--- src/rtl/gamepad_pmod_serializer.sv ---
// ============================================================================
// gamepad_pmod_serializer
//
// Controller-side emulation of the Gamepad Pmod. A parallel button word is
// accepted on a valid/ready handshake and shifted out MSB first on
// pmod_data/pmod_clk. A pmod_latch pulse follows the last bit; the receiver
// transfers its shift register on the latch rising edge. Feeds
// gamepad_pmod_single / gamepad_pmod_dual for loopback self-test or for
// driving the gamepad input path from an internal source.
//
// Ports:
//   clk          in   system clock
//   rst_n        in   asynchronous active-low reset
//   frame_data   in   [BIT_WIDTH] button word, 1 = pressed, MSB sent first
//   frame_valid  in   frame_data valid
//   frame_ready  out  idle and able to accept a frame
//   frame_done   out  one-cycle pulse when a frame's latch completes
//   pmod_data    out  serial data, stable across the whole pmod_clk high phase
//   pmod_clk     out  serial clock, receiver samples on the rising edge
//   pmod_latch   out  latch, receiver transfers on the rising edge
//
// Parameters:
//   BIT_WIDTH     bits per frame (12 for one controller, 24 for two)
//   HALF_PERIOD   system clocks per pmod_clk half-period, 3..255
//   LATCH_CYCLES  system clocks pmod_latch is held high, 3..255
//
// All outputs are registered; their next values are derived from the
// next FSM state so every output changes on the same edge as the state.
// ============================================================================
module gamepad_pmod_serializer #(
   parameter int BIT_WIDTH    = 12,
   parameter int HALF_PERIOD  = 4,
   parameter int LATCH_CYCLES = 4
) (
   input  logic                 clk,
   input  logic                 rst_n,
   input  logic [BIT_WIDTH-1:0] frame_data,
   input  logic                 frame_valid,
   output logic                 frame_ready,
   output logic                 frame_done,
   output logic                 pmod_data,
   output logic                 pmod_clk,
   output logic                 pmod_latch
);

   localparam int BC_W = (BIT_WIDTH > 1) ? $clog2(BIT_WIDTH) : 1;

   localparam logic [BC_W-1:0] BIT_RELOAD   = BC_W'(BIT_WIDTH - 1);
   localparam logic [7:0]      PHASE_RELOAD = 8'(HALF_PERIOD - 1);
   localparam logic [7:0]      LATCH_RELOAD = 8'(LATCH_CYCLES - 1);

   typedef enum logic [1:0] {
      IDLE   = 2'd0,
      CLK_LO = 2'd1,
      CLK_HI = 2'd2,
      LATCH  = 2'd3
   } state_e;

   state_e                 state_q,     state_d;
   logic [BIT_WIDTH-1:0]   shift_q,     shift_d;
   logic [BC_W-1:0]        bit_cnt_q,   bit_cnt_d;
   logic [7:0]             phase_cnt_q, phase_cnt_d;
   logic [7:0]             latch_cnt_q, latch_cnt_d;

   logic                   frame_ready_q, frame_ready_d;
   logic                   frame_done_q,  frame_done_d;
   logic                   pmod_data_q,   pmod_data_d;
   logic                   pmod_clk_q,    pmod_clk_d;
   logic                   pmod_latch_q,  pmod_latch_d;

   // -------------------------------------------------------------------------
   // State register
   // -------------------------------------------------------------------------
   always_ff @(posedge clk or negedge rst_n) begin
      if (!rst_n) begin
         state_q       <= IDLE;
         shift_q       <= '0;
         bit_cnt_q     <= '0;
         phase_cnt_q   <= '0;
         latch_cnt_q   <= '0;
         frame_ready_q <= 1'b1;
         frame_done_q  <= 1'b0;
         pmod_data_q   <= 1'b0;
         pmod_clk_q    <= 1'b0;
         pmod_latch_q  <= 1'b0;
      end else begin
         state_q       <= state_d;
         shift_q       <= shift_d;
         bit_cnt_q     <= bit_cnt_d;
         phase_cnt_q   <= phase_cnt_d;
         latch_cnt_q   <= latch_cnt_d;
         frame_ready_q <= frame_ready_d;
         frame_done_q  <= frame_done_d;
         pmod_data_q   <= pmod_data_d;
         pmod_clk_q    <= pmod_clk_d;
         pmod_latch_q  <= pmod_latch_d;
      end
   end

   // -------------------------------------------------------------------------
   // Next-state and output logic
   // -------------------------------------------------------------------------
   always_comb begin
      state_d      = state_q;
      shift_d      = shift_q;
      bit_cnt_d    = bit_cnt_q;
      phase_cnt_d  = phase_cnt_q;
      latch_cnt_d  = latch_cnt_q;
      frame_done_d = 1'b0;

      case (state_q)
         IDLE: begin
            // The word is captured only here; frame_data is ignored while busy.
            if (frame_valid && frame_ready_q) begin
               shift_d     = frame_data;
               bit_cnt_d   = BIT_RELOAD;
               phase_cnt_d = PHASE_RELOAD;
               state_d     = CLK_LO;
            end
         end

         CLK_LO: begin
            if (phase_cnt_q == 8'd0) begin
               phase_cnt_d = PHASE_RELOAD;
               state_d     = CLK_HI;
            end else begin
               phase_cnt_d = phase_cnt_q - 8'd1;
            end
         end

         CLK_HI: begin
            if (phase_cnt_q == 8'd0) begin
               shift_d     = {shift_q[BIT_WIDTH-2:0], 1'b0};
               phase_cnt_d = PHASE_RELOAD;
               if (bit_cnt_q == '0) begin
                  latch_cnt_d = LATCH_RELOAD;
                  state_d     = LATCH;
               end else begin
                  bit_cnt_d = bit_cnt_q - 1'b1;
                  state_d   = CLK_LO;
               end
            end else begin
               phase_cnt_d = phase_cnt_q - 8'd1;
            end
         end

         LATCH: begin
            if (latch_cnt_q == 8'd0) begin
               frame_done_d = 1'b1;
               state_d      = IDLE;
            end else begin
               latch_cnt_d = latch_cnt_q - 8'd1;
            end
         end

         default: state_d = IDLE;
      endcase

      // Returning to IDLE through the done cycle guarantees pmod_latch is low
      // for at least one cycle before a back-to-back frame's first CLK_LO.
      frame_ready_d = (state_d == IDLE);
      pmod_clk_d    = (state_d == CLK_HI);
      pmod_latch_d  = (state_d == LATCH);

      // Data follows the (possibly just shifted) MSB in CLK_LO and is frozen
      // across CLK_HI so the receiver's synchronised sample is stable.
      case (state_d)
         CLK_LO:  pmod_data_d = shift_d[BIT_WIDTH-1];
         CLK_HI:  pmod_data_d = pmod_data_q;
         default: pmod_data_d = 1'b0;
      endcase
   end

   assign frame_ready = frame_ready_q;
   assign frame_done  = frame_done_q;
   assign pmod_data   = pmod_data_q;
   assign pmod_clk    = pmod_clk_q;
   assign pmod_latch  = pmod_latch_q;

endmodule

--- config.mk ---
export PLATFORM = ihp-sg13g2
export DESIGN_NAME = gamepad_pmod_serializer
export DESIGN_NICKNAME = d
export VERILOG_FILES = /design/src/rtl/gamepad_pmod_serializer.sv
export SDC_FILE = /design/constraint.sdc
export NUM_CORES = 1
export LEC_CHECK = 0
export BUFFER_PORTS_ARGS = -buffer_cell sg13g2_buf_4
export CAP_MARGIN = 20
export CORE_ASPECT_RATIO = 0.8
export CORE_UTILIZATION = 58
export CTS_CLUSTER_SIZE = 6
export DETAILED_ROUTE_END_ITERATION = 16
export PLACE_DENSITY = 0.78
export RECOVER_POWER = 50
export SLEW_MARGIN = 20
export SYNTH_ARGS = -nofsm -noshare
export SYNTH_HDL_FRONTEND = slang
export SYNTH_SLANG_ARGS = --single-unit
--- constraint.sdc ---
create_clock -name clk -period 1.7 [get_ports clk]
set_input_delay 0.17 -clock clk [delete_from_list [all_inputs] [get_ports clk]]
set_output_delay 0.17 -clock clk [all_outputs]
set_load 0.005 [all_outputs]
## Word-level counts from Yosys, hierarchy flattened

Cells that the tools add are included.
Widths: inputs -> output; s select.

| cells by class | value |
|---|---|
| $add $sub $neg | 3 |
| multipliers | 0 |
| div/mod/pow operators | 0 |
| $lt $le $gt $ge | 0 |
| equal/unequal tests | 11 |
| shift operators | 0 |
| muxes and demuxes | 23 |
| bitwise operators | 0 |
| reductions and logical operators | 14 |

Operators with widths:

| operator | count |
|---|---|
| $mux 8 | 5 |
| $pmux 8 s2 | 2 |
| $mux 12 | 2 |
| $pmux 12 s2 | 1 |
| $logic_not 8->1 | 2 |
| $sub 8x1->8 const B | 2 |
| $mux 4 | 3 |
| $mux 2 | 5 |
| $ne 2x2->1 const B | 5 |
| $eq 2x2->1 const B | 4 |
| $pmux 2 s4 | 1 |
| $pmux 4 s2 | 1 |
| $reduce_and 4->1 | 2 |
| $reduce_bool 2->1 | 3 |
| $eq 2x1->1 const B | 2 |
| $logic_not 2->1 | 2 |
| $logic_not 4->1 | 1 |
| $sub 4x1->4 const B | 1 |
| $reduce_and 3->1 | 1 |
| $mux 1 | 2 |
| $pmux 1 s2 | 1 |
| $reduce_and 2->1 | 1 |
| $reduce_or 2->1 | 1 |
| $logic_and 1x1->1 | 1 |

| word-level totals | value |
|---|---|
| flip-flop bits (word level) | 39 |
| latch bits | 0 |
| bits in writable memories | 0 |
| memory bits (read-only) | 0 |
| bits of input ports | 15 |
| output and inout port bits | 5 |
| logic and storage cells | 62 |
| memories | 0 |

## Logic depth before layout (Yosys ltp)

Gate-level depths: netlist of run 1.

| logic depth | value |
|---|---|
| depth in word-level cells | 6 |
| depth in mapped cells | 8 |
| gate-level depth less buffers | 5 |

## Worst setup path before layout of run 1

No wires, ideal clock.

| timing path | value |
|---|---|
| path type | reg2reg |
| from | register phase_cnt_q[1] |
| to | register bit_cnt_q[0] |
| setup time | 0.122 ns |
| arrival time | 1.073 ns |
| data required time | 1.578 ns |
| slack | 0.505 ns |
| stages on the path, launching flop included | 6 |
| buffers on the path | 1 |
| period minus slack after synthesis | 1.195 ns |
| cells stage by stage | dfrbpq_1 buf_8 nor4_2 nand4_1 o21ai_1 mux2_1 |

| between the ends | value |
|---|---|
| longest elaborated chain between the ends | 3 |

Ends and longest elaborated chain:

| what | RTL line | RTL |
|---|---|---|
| start: declaration | 62 | `logic [7:0] phase_cnt_q, phase_cnt_d;` |
| start signal: assignment | 90 | `phase_cnt_q <= phase_cnt_d;` |
| $logic_not 8->1 | 132 | `if (phase_cnt_q == 8'd0) begin` |
| $ne 2x2->1 (no line) | - |  |
| $reduce_and 4->1 (no line) | - |  |
| end signal: assignment | 89 | `bit_cnt_q <= bit_cnt_d;` |
| end: declaration | 61 | `logic [BC_W-1:0] bit_cnt_q, bit_cnt_d;` |

No other way between the ends.
A chain may end at the register's enable or synchronous reset.

## Final worst setup path of run 1

| timing path | value |
|---|---|
| from | register state_q[1] |
| to | register shift_q[7] |

| between the ends | value |
|---|---|
| longest elaborated chain between the ends | 3 |
| elaborated cells between the ends (all ways) | 7 |
| classes of those cells | eq/ne: 3; mux: 1; reduce/logical: 3 |

Ends and longest elaborated chain:

| what | RTL line | RTL |
|---|---|---|
| start: declaration | 59 | `state_e state_q, state_d;` |
| start signal: assignment | 87 | `state_q <= state_d;` |
| $eq 2x2->1 / $logic_not 2->1 (equally long branches) | 111 | `case (state_q)` |
| $ne 2x2->1 (no line) / $reduce_bool 2->1 (equally long branches) | - |  |
| $reduce_and 3->1 (no line) | - |  |
| end signal: assignment | 88 | `shift_q <= shift_d;` |
| end: declaration | 60 | `logic [BIT_WIDTH-1:0] shift_q, shift_d;` |

Parallel ways exist; a longest one is shown, timed or not.

==> reports/qor.yml, run 1 <==
worst_setup_path:
  r2r_cells: 7
  crit_required_ps: 1790
  reg2reg_slack_ps: 260
  path_max_fanout: 8
  worst_setup_path_start_kind: "flop"
  r2r-start: "state_q[1]"
  crit_arrival_ps: 1530
  end_kind: "flop"
  worst-setup-path-type: "flop to flop"
  startpoint: "state_q[1]"
  worstReg2RegEnd: "shift_q[7]"
timing:
  report.final.hold_viol_count: 0
  slew_headroom_pct: 87.57
  rsz0062_at_grt: "no"
  setup_slack_ps: 261.6
  tns_ps: 0
  fin_crit_sh_pct: 84.61
  drv_fanout: 0
  drv_slew: 0
  worst_slew_pin_slew_ps: 311.8
  clock.fmax_mhz: 695.2
  setup_viol_count_final: 0
  post-route-min-period_ps: 1438
  worst_clock_skew_ps: 6.375
cts:
  clkSlewWorstSetupHoldPaths_ps: 40
  htreeDepth: 3
  cts_tree: "done"
  cts-root-buf: "buf_4"
  clk_path_buf_depth: 2
  cts_resized: 0
  cts_setup_buffers: 0
  hold_buffers: 0
  cts_made_buffers: 9
  clk_latency_ps: 220
  cts.sinks: 39
pwr:
  intPower_mw: 1.449
  p_leak_nw: 123.1
  total_power_mw: 1.666
  clockPowerShare_pct: 23.3
  swShare_pct: 13.04
  seqPwrFrac_pct: 74.2
  combPwrFrac_pct: 2.5
  vdd.ir_drop.worst_uv: 3153
  p_sw_mw: 0.2173
  power_density_mw_per_mm2: 433.6
yosys:
  yosysSeqAreaShare_pct: 56.05
  synth-seq-cells: 39
  synth.distinct_cells: 27
  syn_area_per_cell_sq_um: 17.31
  synth_area_sq_mm: 0.003409
  synth_warnings: 1
  syn-instance-count: 197
  syn_nets: 212
place:
  dp.cells: 224
  dp.final_hpwl_mm: 4.335
  io_buffers: 19
  place_ws_ps: 289.2
  routabilityCongestion: 0.4457
finish:
  layout.nets: 250
  multi_input_area_sq_mm: 0.001343
  layout_commonest_cell: "dfrbpq_1"
  diodes: 0
  fin_cells: 234
  syn_to_final_growth_pct: 12.72
  drive_gt1_share_pct: 11.54
  register_area_sq_mm: 0.001911
  layout_common_cells: "dfrbpq_1 (39), nand2_1 (34), buf_4 (25)"
  fillers: 262
floorplan:
  n_tap_cell: 0
  core_region_area_sq_mm: 0.005490
  die-area_sq_mm: 0.01250
  start_util_pct: 62.10
  fp-row-count: 17
  die_w_microns: 120.7
  die_height_microns: 103.6
  pin_count: 20
grt:
  grtUsagemetal3_pct: 10.12
  grt-ovfl-total: 0
  grt_use_total_pct: 6.777
  antenna_found_initial: 0
  metal2_usage_pct: 17.80
  grt_max_degree: 9
  use_metal4_pct: 0
  busiest_layer: "Metal2"
  grt_pass1_vias: 1541
  grt_pass1_wl_mm: 9.345
worst_hold_path:
  hp-class: "input pin to flop"
  holdPathEnd: "shift_q[4]"
  min_from: "frame_data[4]"
  hold_depth: 3
drt:
  wl_per_cell_microns: 23.72
  final_antenna_net_count: 0
  drtPass1Iterations: 4
  drc: 0
  viasPerCell: 6.598
  first_iter_violations: 90
  vias: 1544
  detail_route.wirelength_mm: 5.550
flow_run:
  cap_violations: 0
status:
  status: "completed"
[through the flow]
| stage | area, sq um | hold slack, ps | util, % |
|---|---|---|---|
| after floorplan | 3409 | 249.0 | - |
| after global placement | 3714 | 264.6 | 67.65 |
| after detailed placement | 3714 | 267.3 | 67.65 |
| after CTS | 3850 | 136.2 | 70.13 |
| after global routing | 3843 | 126.0 | 69.99 |
| final | 3843 | 151.1 | 69.99 |
[how the worst max path moves through the flow]
stage / slack (ps) / to / depth (start not counted)
after floorplan: 510 / bit_cnt_q[0] / 5
after global placement: 350 / shift_q[6] / 7
after detailed placement: 290 / shift_q[10] / 7
after CTS: 280 / shift_q[7] / 7
after global routing: 140 / shift_q[7] / 7
final: 260 / shift_q[7] / 7
[layout make-up]
type / instances / area share, %
inverters: 10 / 1.416
flip-flops and latches: 39 / 49.72
clock buffers: 9 / 3.399
clock inverters: 1 / 0.1416
repair buffers: 37 / 10.39
multi-input cells: 138 / 34.94
[layer usage]
metal / wire, microns / vias up
Metal4: 246 / 3
Metal5: 35 / -
Metal3: 2265 / 44
Metal1: - / 802
Metal2: 3003 / 695
[flip-flops by register name, summed over array words and instances (netlist names)]
signal	cells
phase_cnt_q	8
frame_done	1
state_q	2
bit_cnt_q	4
latch_cnt_q	8
shift_q	12
frame_ready	1
pmod_latch	1
pmod_data	1
pmod_clk	1
[synthesized netlist by cell type, drive strengths merged]
master | instances | share of area, %
nand3 | 3 | 0.80
and3 | 1 | 0.37
nor2 | 7 | 1.5
nor3 | 9 | 2.4
a21o | 11 | 4.1
a22oi | 14 | 4.5
mux2 | 4 | 2.1
and2 | 2 | 0.53
nor2b | 4 | 1.1
and4 | 1 | 0.43
nor4 | 7 | 2.6
o21ai | 24 | 6.4
nand2b | 4 | 1.1
dfrbpq | 39 | 56
or3 | 1 | 0.37
a21oi | 3 | 0.80
or4 | 1 | 0.43
xnor2 | 1 | 0.43
buf | 10 | 3.0
nand2 | 34 | 7.2
nand3b | 2 | 0.75
nand4 | 4 | 1.3
inv | 10 | 1.6
or2 | 1 | 0.32
[power by group through the flow]
stage          logic (mW)  clock network [mW]  registers [mW]
2_1_floorplan     0.00725                   0            1.25
3_3_place_gp       0.0411                   0            1.25
3_5_place_dp       0.0431                   0            1.25
4_1_cts            0.0432               0.401            1.24
5_1_grt            0.0461               0.438            1.24
6_report           0.0415               0.388            1.24
[kinds of logic after synthesis]
logic type,count (synthesis),share of synthesized area (%)
compound gates,52,15.74
mux,4,2.129
buf+inv,20,4.578
flops,39,56.05
simple gates,81,21.08
xor+xnor,1,0.4258
[critical path: stages (launching register included)]
cell and delay, ps:
dfrbpq_1 230, buf_1 130, nor2b_1 220, and4_1 310
nor2_1 140, buf_1 160, nand2_1 70, nand2_1 50
Power figures use the tool's default switching activity.
==> inputs of run 2 (changes only) <==
--- a/config.mk
+++ b/config.mk
@@ -8,10 +8,10 @@
 export BUFFER_PORTS_ARGS = -buffer_cell sg13g2_buf_4
 export CAP_MARGIN = 20
 export CORE_ASPECT_RATIO = 0.8
-export CORE_UTILIZATION = 58
+export CORE_UTILIZATION = 52
 export CTS_CLUSTER_SIZE = 6
 export DETAILED_ROUTE_END_ITERATION = 16
-export PLACE_DENSITY = 0.78
+export PLACE_DENSITY = 0.74
 export RECOVER_POWER = 50
 export SLEW_MARGIN = 20
 export SYNTH_ARGS = -nofsm -noshare
==> constraint.sdc (replaced) <==
create_clock -name clk -period 1.3 [get_ports clk]
set_input_delay 0.13 -clock clk [delete_from_list [all_inputs] [get_ports clk]]
set_output_delay 0.13 -clock clk [all_outputs]
set_load 0.005 [all_outputs]
==> reports/qor.yml, run 2 (same netlist as run 1, synthesis figures left out) <==
pwr:
  p_leak_nw: 157.4
  total_power_mw: 2.193
  vdd.ir_drop.worst_uv: 5273
  power_density_mw_per_mm2: 559.4
status:
  status: "completed"
drt:
  detail_route.wirelength_mm: 5.970
  metal2_length_mm: 3.367
  drc: 0
  first_iter_violations: 82
  wl_per_cell_microns: 24.47
  metal4_length_microns: 137
  final_antenna_net_count: 0
  drtPass1Iterations: 4
  metal3_length_mm: 2.465
  viasPerCell: 6.557
  vias: 1600
finish:
  drive_gt1_share_pct: 12.70
  syn_to_final_growth_pct: 15.01
  layout.nets: 260
  largest_reg_flops: 12
  fillers: 325
  regMostFlops: "shift_q"
  diodes: 0
  reg_top3: "shift_q (12), latch_cnt_q (8), phase_cnt_q (8)"
  layout_commonest_cell: "dfrbpq_1"
  layout_common_cells: "dfrbpq_1 (39), nand2_1 (34), buf_1 (27)"
  postLayoutCoreUtil_pct: 63.86
  final_area_sq_mm: 0.003921
worst_setup_path:
  path_cells: "nor4_2 > and4_2 > buf_1 > a22oi_1 > nand2_1"
  startpoint: "phase_cnt_q[3]"
  worst-setup-path-type: "flop to flop"
  crit_required_ps: 1400
  worst_setup_path_start_kind: "flop"
  r2r_cells: 5
  r2r-start: "phase_cnt_q[3]"
  end_kind: "flop"
  worst_path_max_delay_cell: "and4_2"
  crit_arrival_ps: 1300
  max_stage_delay_ps: 290
  path_max_fanout: 8
floorplan:
  die-area_sq_mm: 0.01348
  fp-row-count: 18
  die_height_microns: 107.4
  die_w_microns: 125.5
  core_region_area_sq_mm: 0.006140
  n_tap_cell: 0
  start_util_pct: 55.53
  pin_count: 20
cts:
  cts.sinks: 39
  clk_latency_ps: 220
  cts_tree: "done"
  cts_made_buffers: 9
  hold_buffers: 0
  cts-root-buf: "buf_4"
  clk_path_buf_depth: 2
  clkSlewWorstSetupHoldPaths_ps: 50
  htreeDepth: 3
timing:
  tns_ps: 0
  setup_viol_count_final: 0
  report.final.hold_viol_count: 0
  rsz0062_at_grt: "no"
  drv_fanout: 0
  worst_slew_pin_slew_ps: 299.7
  timing.hold.ws_ps: 111.7
  fin_crit_sh_pct: 92.48
  drv_slew: 0
  clock.fmax_mhz: 831.8
  post-route-min-period_ps: 1202
  worst_clock_skew_ps: 7.591
  slew_headroom_pct: 88.05
grt:
  antenna_found_initial: 0
  grt_max_degree: 9
  grt_pass1_vias: 1610
  grt_pass1_wl_mm: 9.633
  grt_use_total_pct: 6.503
  grt-ovfl-total: 0
place:
  io_buffers: 19
  place_area_sq_mm: 0.003772
  routabilityCongestion: 0.4445
  dp.final_hpwl_mm: 4.636
worst_hold_path:
  hp-class: "input pin to flop"
  min_from: "frame_data[3]"
  hold_depth: 3
flow_run:
  cap_violations: 0
-- run 2: cell type report --
cell class / instances / area (sq um) / area share (%)
clock buffers: 9 / 130.6 / 3.332
flip-flops and latches: 39 / 1911 / 48.73
repair buffers: 47 / 475.4 / 12.12
inverters: 10 / 54.43 / 1.388
multi-input cells: 138 / 1344 / 34.29
clock inverters: 1 / 5.443 / 0.1388
-- run 2: worst max-delay path, delay by kind of cell (launching register included) --
family / cells / cell delay [ps]
flip-flops: 1 / 210
buffers and inverters: 1 / 190
AND/OR/NAND/NOR: 3 / 570
AO/OA/AOI/OAI: 1 / 110
-- run 2: path summary, 6_finish.rpt --
path	to	slack, ps
setup / recovery	shift_q[5]	100
max in group asynchronous	shift_q[6]	780
hold / removal	shift_q[3]	110
hold reg to reg	frame_done	280
min in group asynchronous	shift_q[11]	200
setup reg to reg	shift_q[5]	100
-- run 2: stage by stage --
stage / std cells / worst slack, ps
after CTS: 242 / 20.25
after detailed placement: 232 / 62.67
after global routing: 244 / 5.479
final: 244 / 97.82
after global placement: 232 / 118.4
after floorplan: 197 / 105.2
-- run 2: layer usage --
| layer | vias up | part of all wire (%) | global-route usage, % |
|---|---|---|---|
| Metal5 | - | 0 | 0 |
| Metal1 | 825 | - | - |
| Metal4 | 0 | 2.3 | 0 |
| Metal3 | 36 | 41 | 9.598 |
| Metal2 | 739 | 56 | 17.63 |
-- run 2: report_power, final --
group / switching [mW] / internal (mW)
registers: 0.00787 / 1.61
clock network: 0.263 / 0.256
logic: 0.0275 / 0.0286
total: 0.299 / 1.89
-- run 2: repair_timing --
action	CTS	global route
endpoints found under the setup margin	0	20
setup buffers	0	2
gates resized for setup	0	2
endpoints found under the hold margin	0	0
==> inputs of run 3 (changes only) <==
--- a/config.mk
+++ b/config.mk
@@ -7,11 +7,13 @@
 export LEC_CHECK = 0
 export BUFFER_PORTS_ARGS = -buffer_cell sg13g2_buf_4
 export CAP_MARGIN = 20
+export CELL_PAD_IN_SITES_DETAIL_PLACEMENT = 1
+export CELL_PAD_IN_SITES_GLOBAL_PLACEMENT = 2
 export CORE_ASPECT_RATIO = 0.8
-export CORE_UTILIZATION = 52
+export CORE_UTILIZATION = 36
 export CTS_CLUSTER_SIZE = 6
 export DETAILED_ROUTE_END_ITERATION = 16
-export PLACE_DENSITY = 0.74
+export PLACE_DENSITY = 0.77
 export RECOVER_POWER = 50
 export SLEW_MARGIN = 20
 export SYNTH_ARGS = -nofsm -noshare
==> constraint.sdc (replaced) <==
create_clock -name clk -period 1.1 [get_ports clk]
set_input_delay 0.11 -clock clk [delete_from_list [all_inputs] [get_ports clk]]
set_output_delay 0.11 -clock clk [all_outputs]
set_load 0.005 [all_outputs]
==> reports/qor.yml, run 3 (same netlist as run 1, synthesis figures left out) <==
status:
  status: "complete, but fails checks"
  failed_checks: "setup timing"
finish:
  multi_input_area_sq_mm: 0.001455
  fillers: 615
  largest_reg_flops: 12
  layout_commonest_cell: "buf_1"
  reg_top3: "shift_q (12), latch_cnt_q (8), phase_cnt_q (8)"
  regMostFlops: "shift_q"
  final_area_sq_mm: 0.004351
  drive_gt1_share_pct: 26.64
  diodes: 0
  syn_to_final_growth_pct: 27.62
  register_area_sq_mm: 0.001916
  layout.nets: 290
  layout_common_cells: "buf_1 (42), dfrbpq_1 (36), buf_4 (29)"
cts:
  cts_made_buffers: 9
  cts-root-buf: "buf_4"
  cts.sinks: 39
  clk_path_buf_depth: 2
  clkSlewWorstSetupHoldPaths_ps: 40
  clk_latency_ps: 220
  cts_tree: "done"
  htreeDepth: 3
  hold_buffers: 0
pwr:
  p_leak_nw: 291.7
  power_density_mw_per_mm2: 596.7
  vdd.ir_drop.worst_uv: 5145
timing:
  clock.fmax_mhz: 840.9
  slew_headroom_pct: 89.98
  fin_crit_sh_pct: 108.1
  report.final.hold_viol_count: 0
  tns_ps: -864.3
  setup_viol_count_final: 26
  drv_fanout: 0
  worst_slew_pin_slew_ps: 251.1
  post-route-min-period_ps: 1189
  setup_slack_ps: -89.26
  drv_slew: 0
  rsz0062_at_grt: "yes"
  worst_clock_skew_ps: 6.242
drt:
  detail_route.wirelength_mm: 7.091
  vias: 1675
  drc: 0
  drtPass1Iterations: 4
  wl_per_cell_microns: 25.88
  first_iter_violations: 79
  final_antenna_net_count: 0
  viasPerCell: 6.113
worst_setup_path:
  crit_arrival_ps: 1280
  path_depth: 8
  path_max_fanout: 4
  max_stage_delay_ps: 210
  crit_required_ps: 1190
  worst_setup_path_start_kind: "flop"
  end_kind: "flop"
  path_cells: "nor4_2 > buf_2 > buf_2 > nand4_1 > buf_1 > o21ai_1 > nand2_1 > o21ai_1"
  worst_path_max_delay_cell: "nor4_2"
  worst-setup-path-type: "flop to flop"
  crit_family: "simple AND/OR/NAND/NOR gates"
  critPathBufInv: 3
  r2r_cells: 8
floorplan:
  die-area_sq_mm: 0.01755
  die_w_microns: 143.8
  start_util_pct: 37.79
  n_tap_cell: 0
  pin_count: 20
  core_region_area_sq_mm: 0.009021
  die_height_microns: 122.0
  fp-row-count: 22
grt:
  antenna_found_initial: 0
  grt_pass1_vias: 1814
  grt_max_degree: 9
  grt-ovfl-total: 0
  grt_use_total_pct: 5.831
  grt_pass1_wl_mm: 11.42
worst_hold_path:
  hp-class: "input pin to flop"
  hold_depth: 3
flow_run:
  cap_violations: 0
place:
  dp.final_hpwl_mm: 5.447
  io_buffers: 19
  place_area_sq_mm: 0.004015
  routabilityCongestion: 0.4676
-- run 3: cell count changes in the layout (fill, tap and decap cells not counted), sizes merged --
cell / previous run / this run
buf: 55 / 86
dlygate4sd2: 1 / 0
-- run 3: routing by layer --
metal,vias up,global-route usage [%],wire [microns]
Metal5,-,0,0
Metal4,0,0.1349,117
Metal3,24,8.855,2913
Metal2,761,15.11,4060
Metal1,890,-,-
-- run 3: path summary, 6_finish.rpt --
path	end	startpoint	slack, ps
max in group asynchronous	phase_cnt_q[6]	rst_n	570
worst min-delay path	shift_q[0]	frame_data[0]	80
worst max register to register	pmod_data	phase_cnt_q[2]	-90
min in group asynchronous	shift_q[2]	rst_n	210
worst min register to register	frame_done	latch_cnt_q[7]	280
worst max-delay path	pmod_data	phase_cnt_q[2]	-90
-- run 3: stage by stage --
step           power [mW]  instances  utilization, %  hold WS, ps  setup slack [ps]
2_1_floorplan       1.947        197               -        207.0            -82.48
3_3_place_gp        2.002        252           44.51        266.9            -30.32
3_5_place_dp        2.005        252           44.51        269.6            -87.76
4_1_cts             2.625        267           46.92        70.68            -79.57
5_1_grt             2.678        274           48.23        75.55            -201.7
6_report            2.596        274           48.23        80.79            -89.26
-- run 3: worst reg2reg max path: stages, from the launching register on --
cell,delay (ps)
dfrbpq_1,190
nor4_2,210
buf_2,160
buf_2,90
nand4_1,130
buf_1,100
o21ai_1,50
nand2_1,80
o21ai_1,50
-- run 3: area by class of cell --
class | instances | area share, %
Multi-Input combinational cell | 138 | 33.44
Inverter | 10 | 1.251
Sequential cell | 39 | 44.04
Timing Repair Buffer | 77 | 18.14
Clock buffer | 9 | 3.003
Clock inverter | 1 | 0.1251
-- run 3: power by group --
part	internal (mW)	switching (mW)
registers	1.90	0.00993
clock network	0.302	0.312
logic	0.0372	0.0317
total	2.24	0.353
-- run 3: repair_timing --
| item | 4_1_cts | 5_1_grt |
|---|---|---|
| resized for setup | 11 | 16 |
| setup endpoints to repair | 26 | 36 |
| setup buffers | 5 | 9 |
| pin swaps | 13 | 12 |
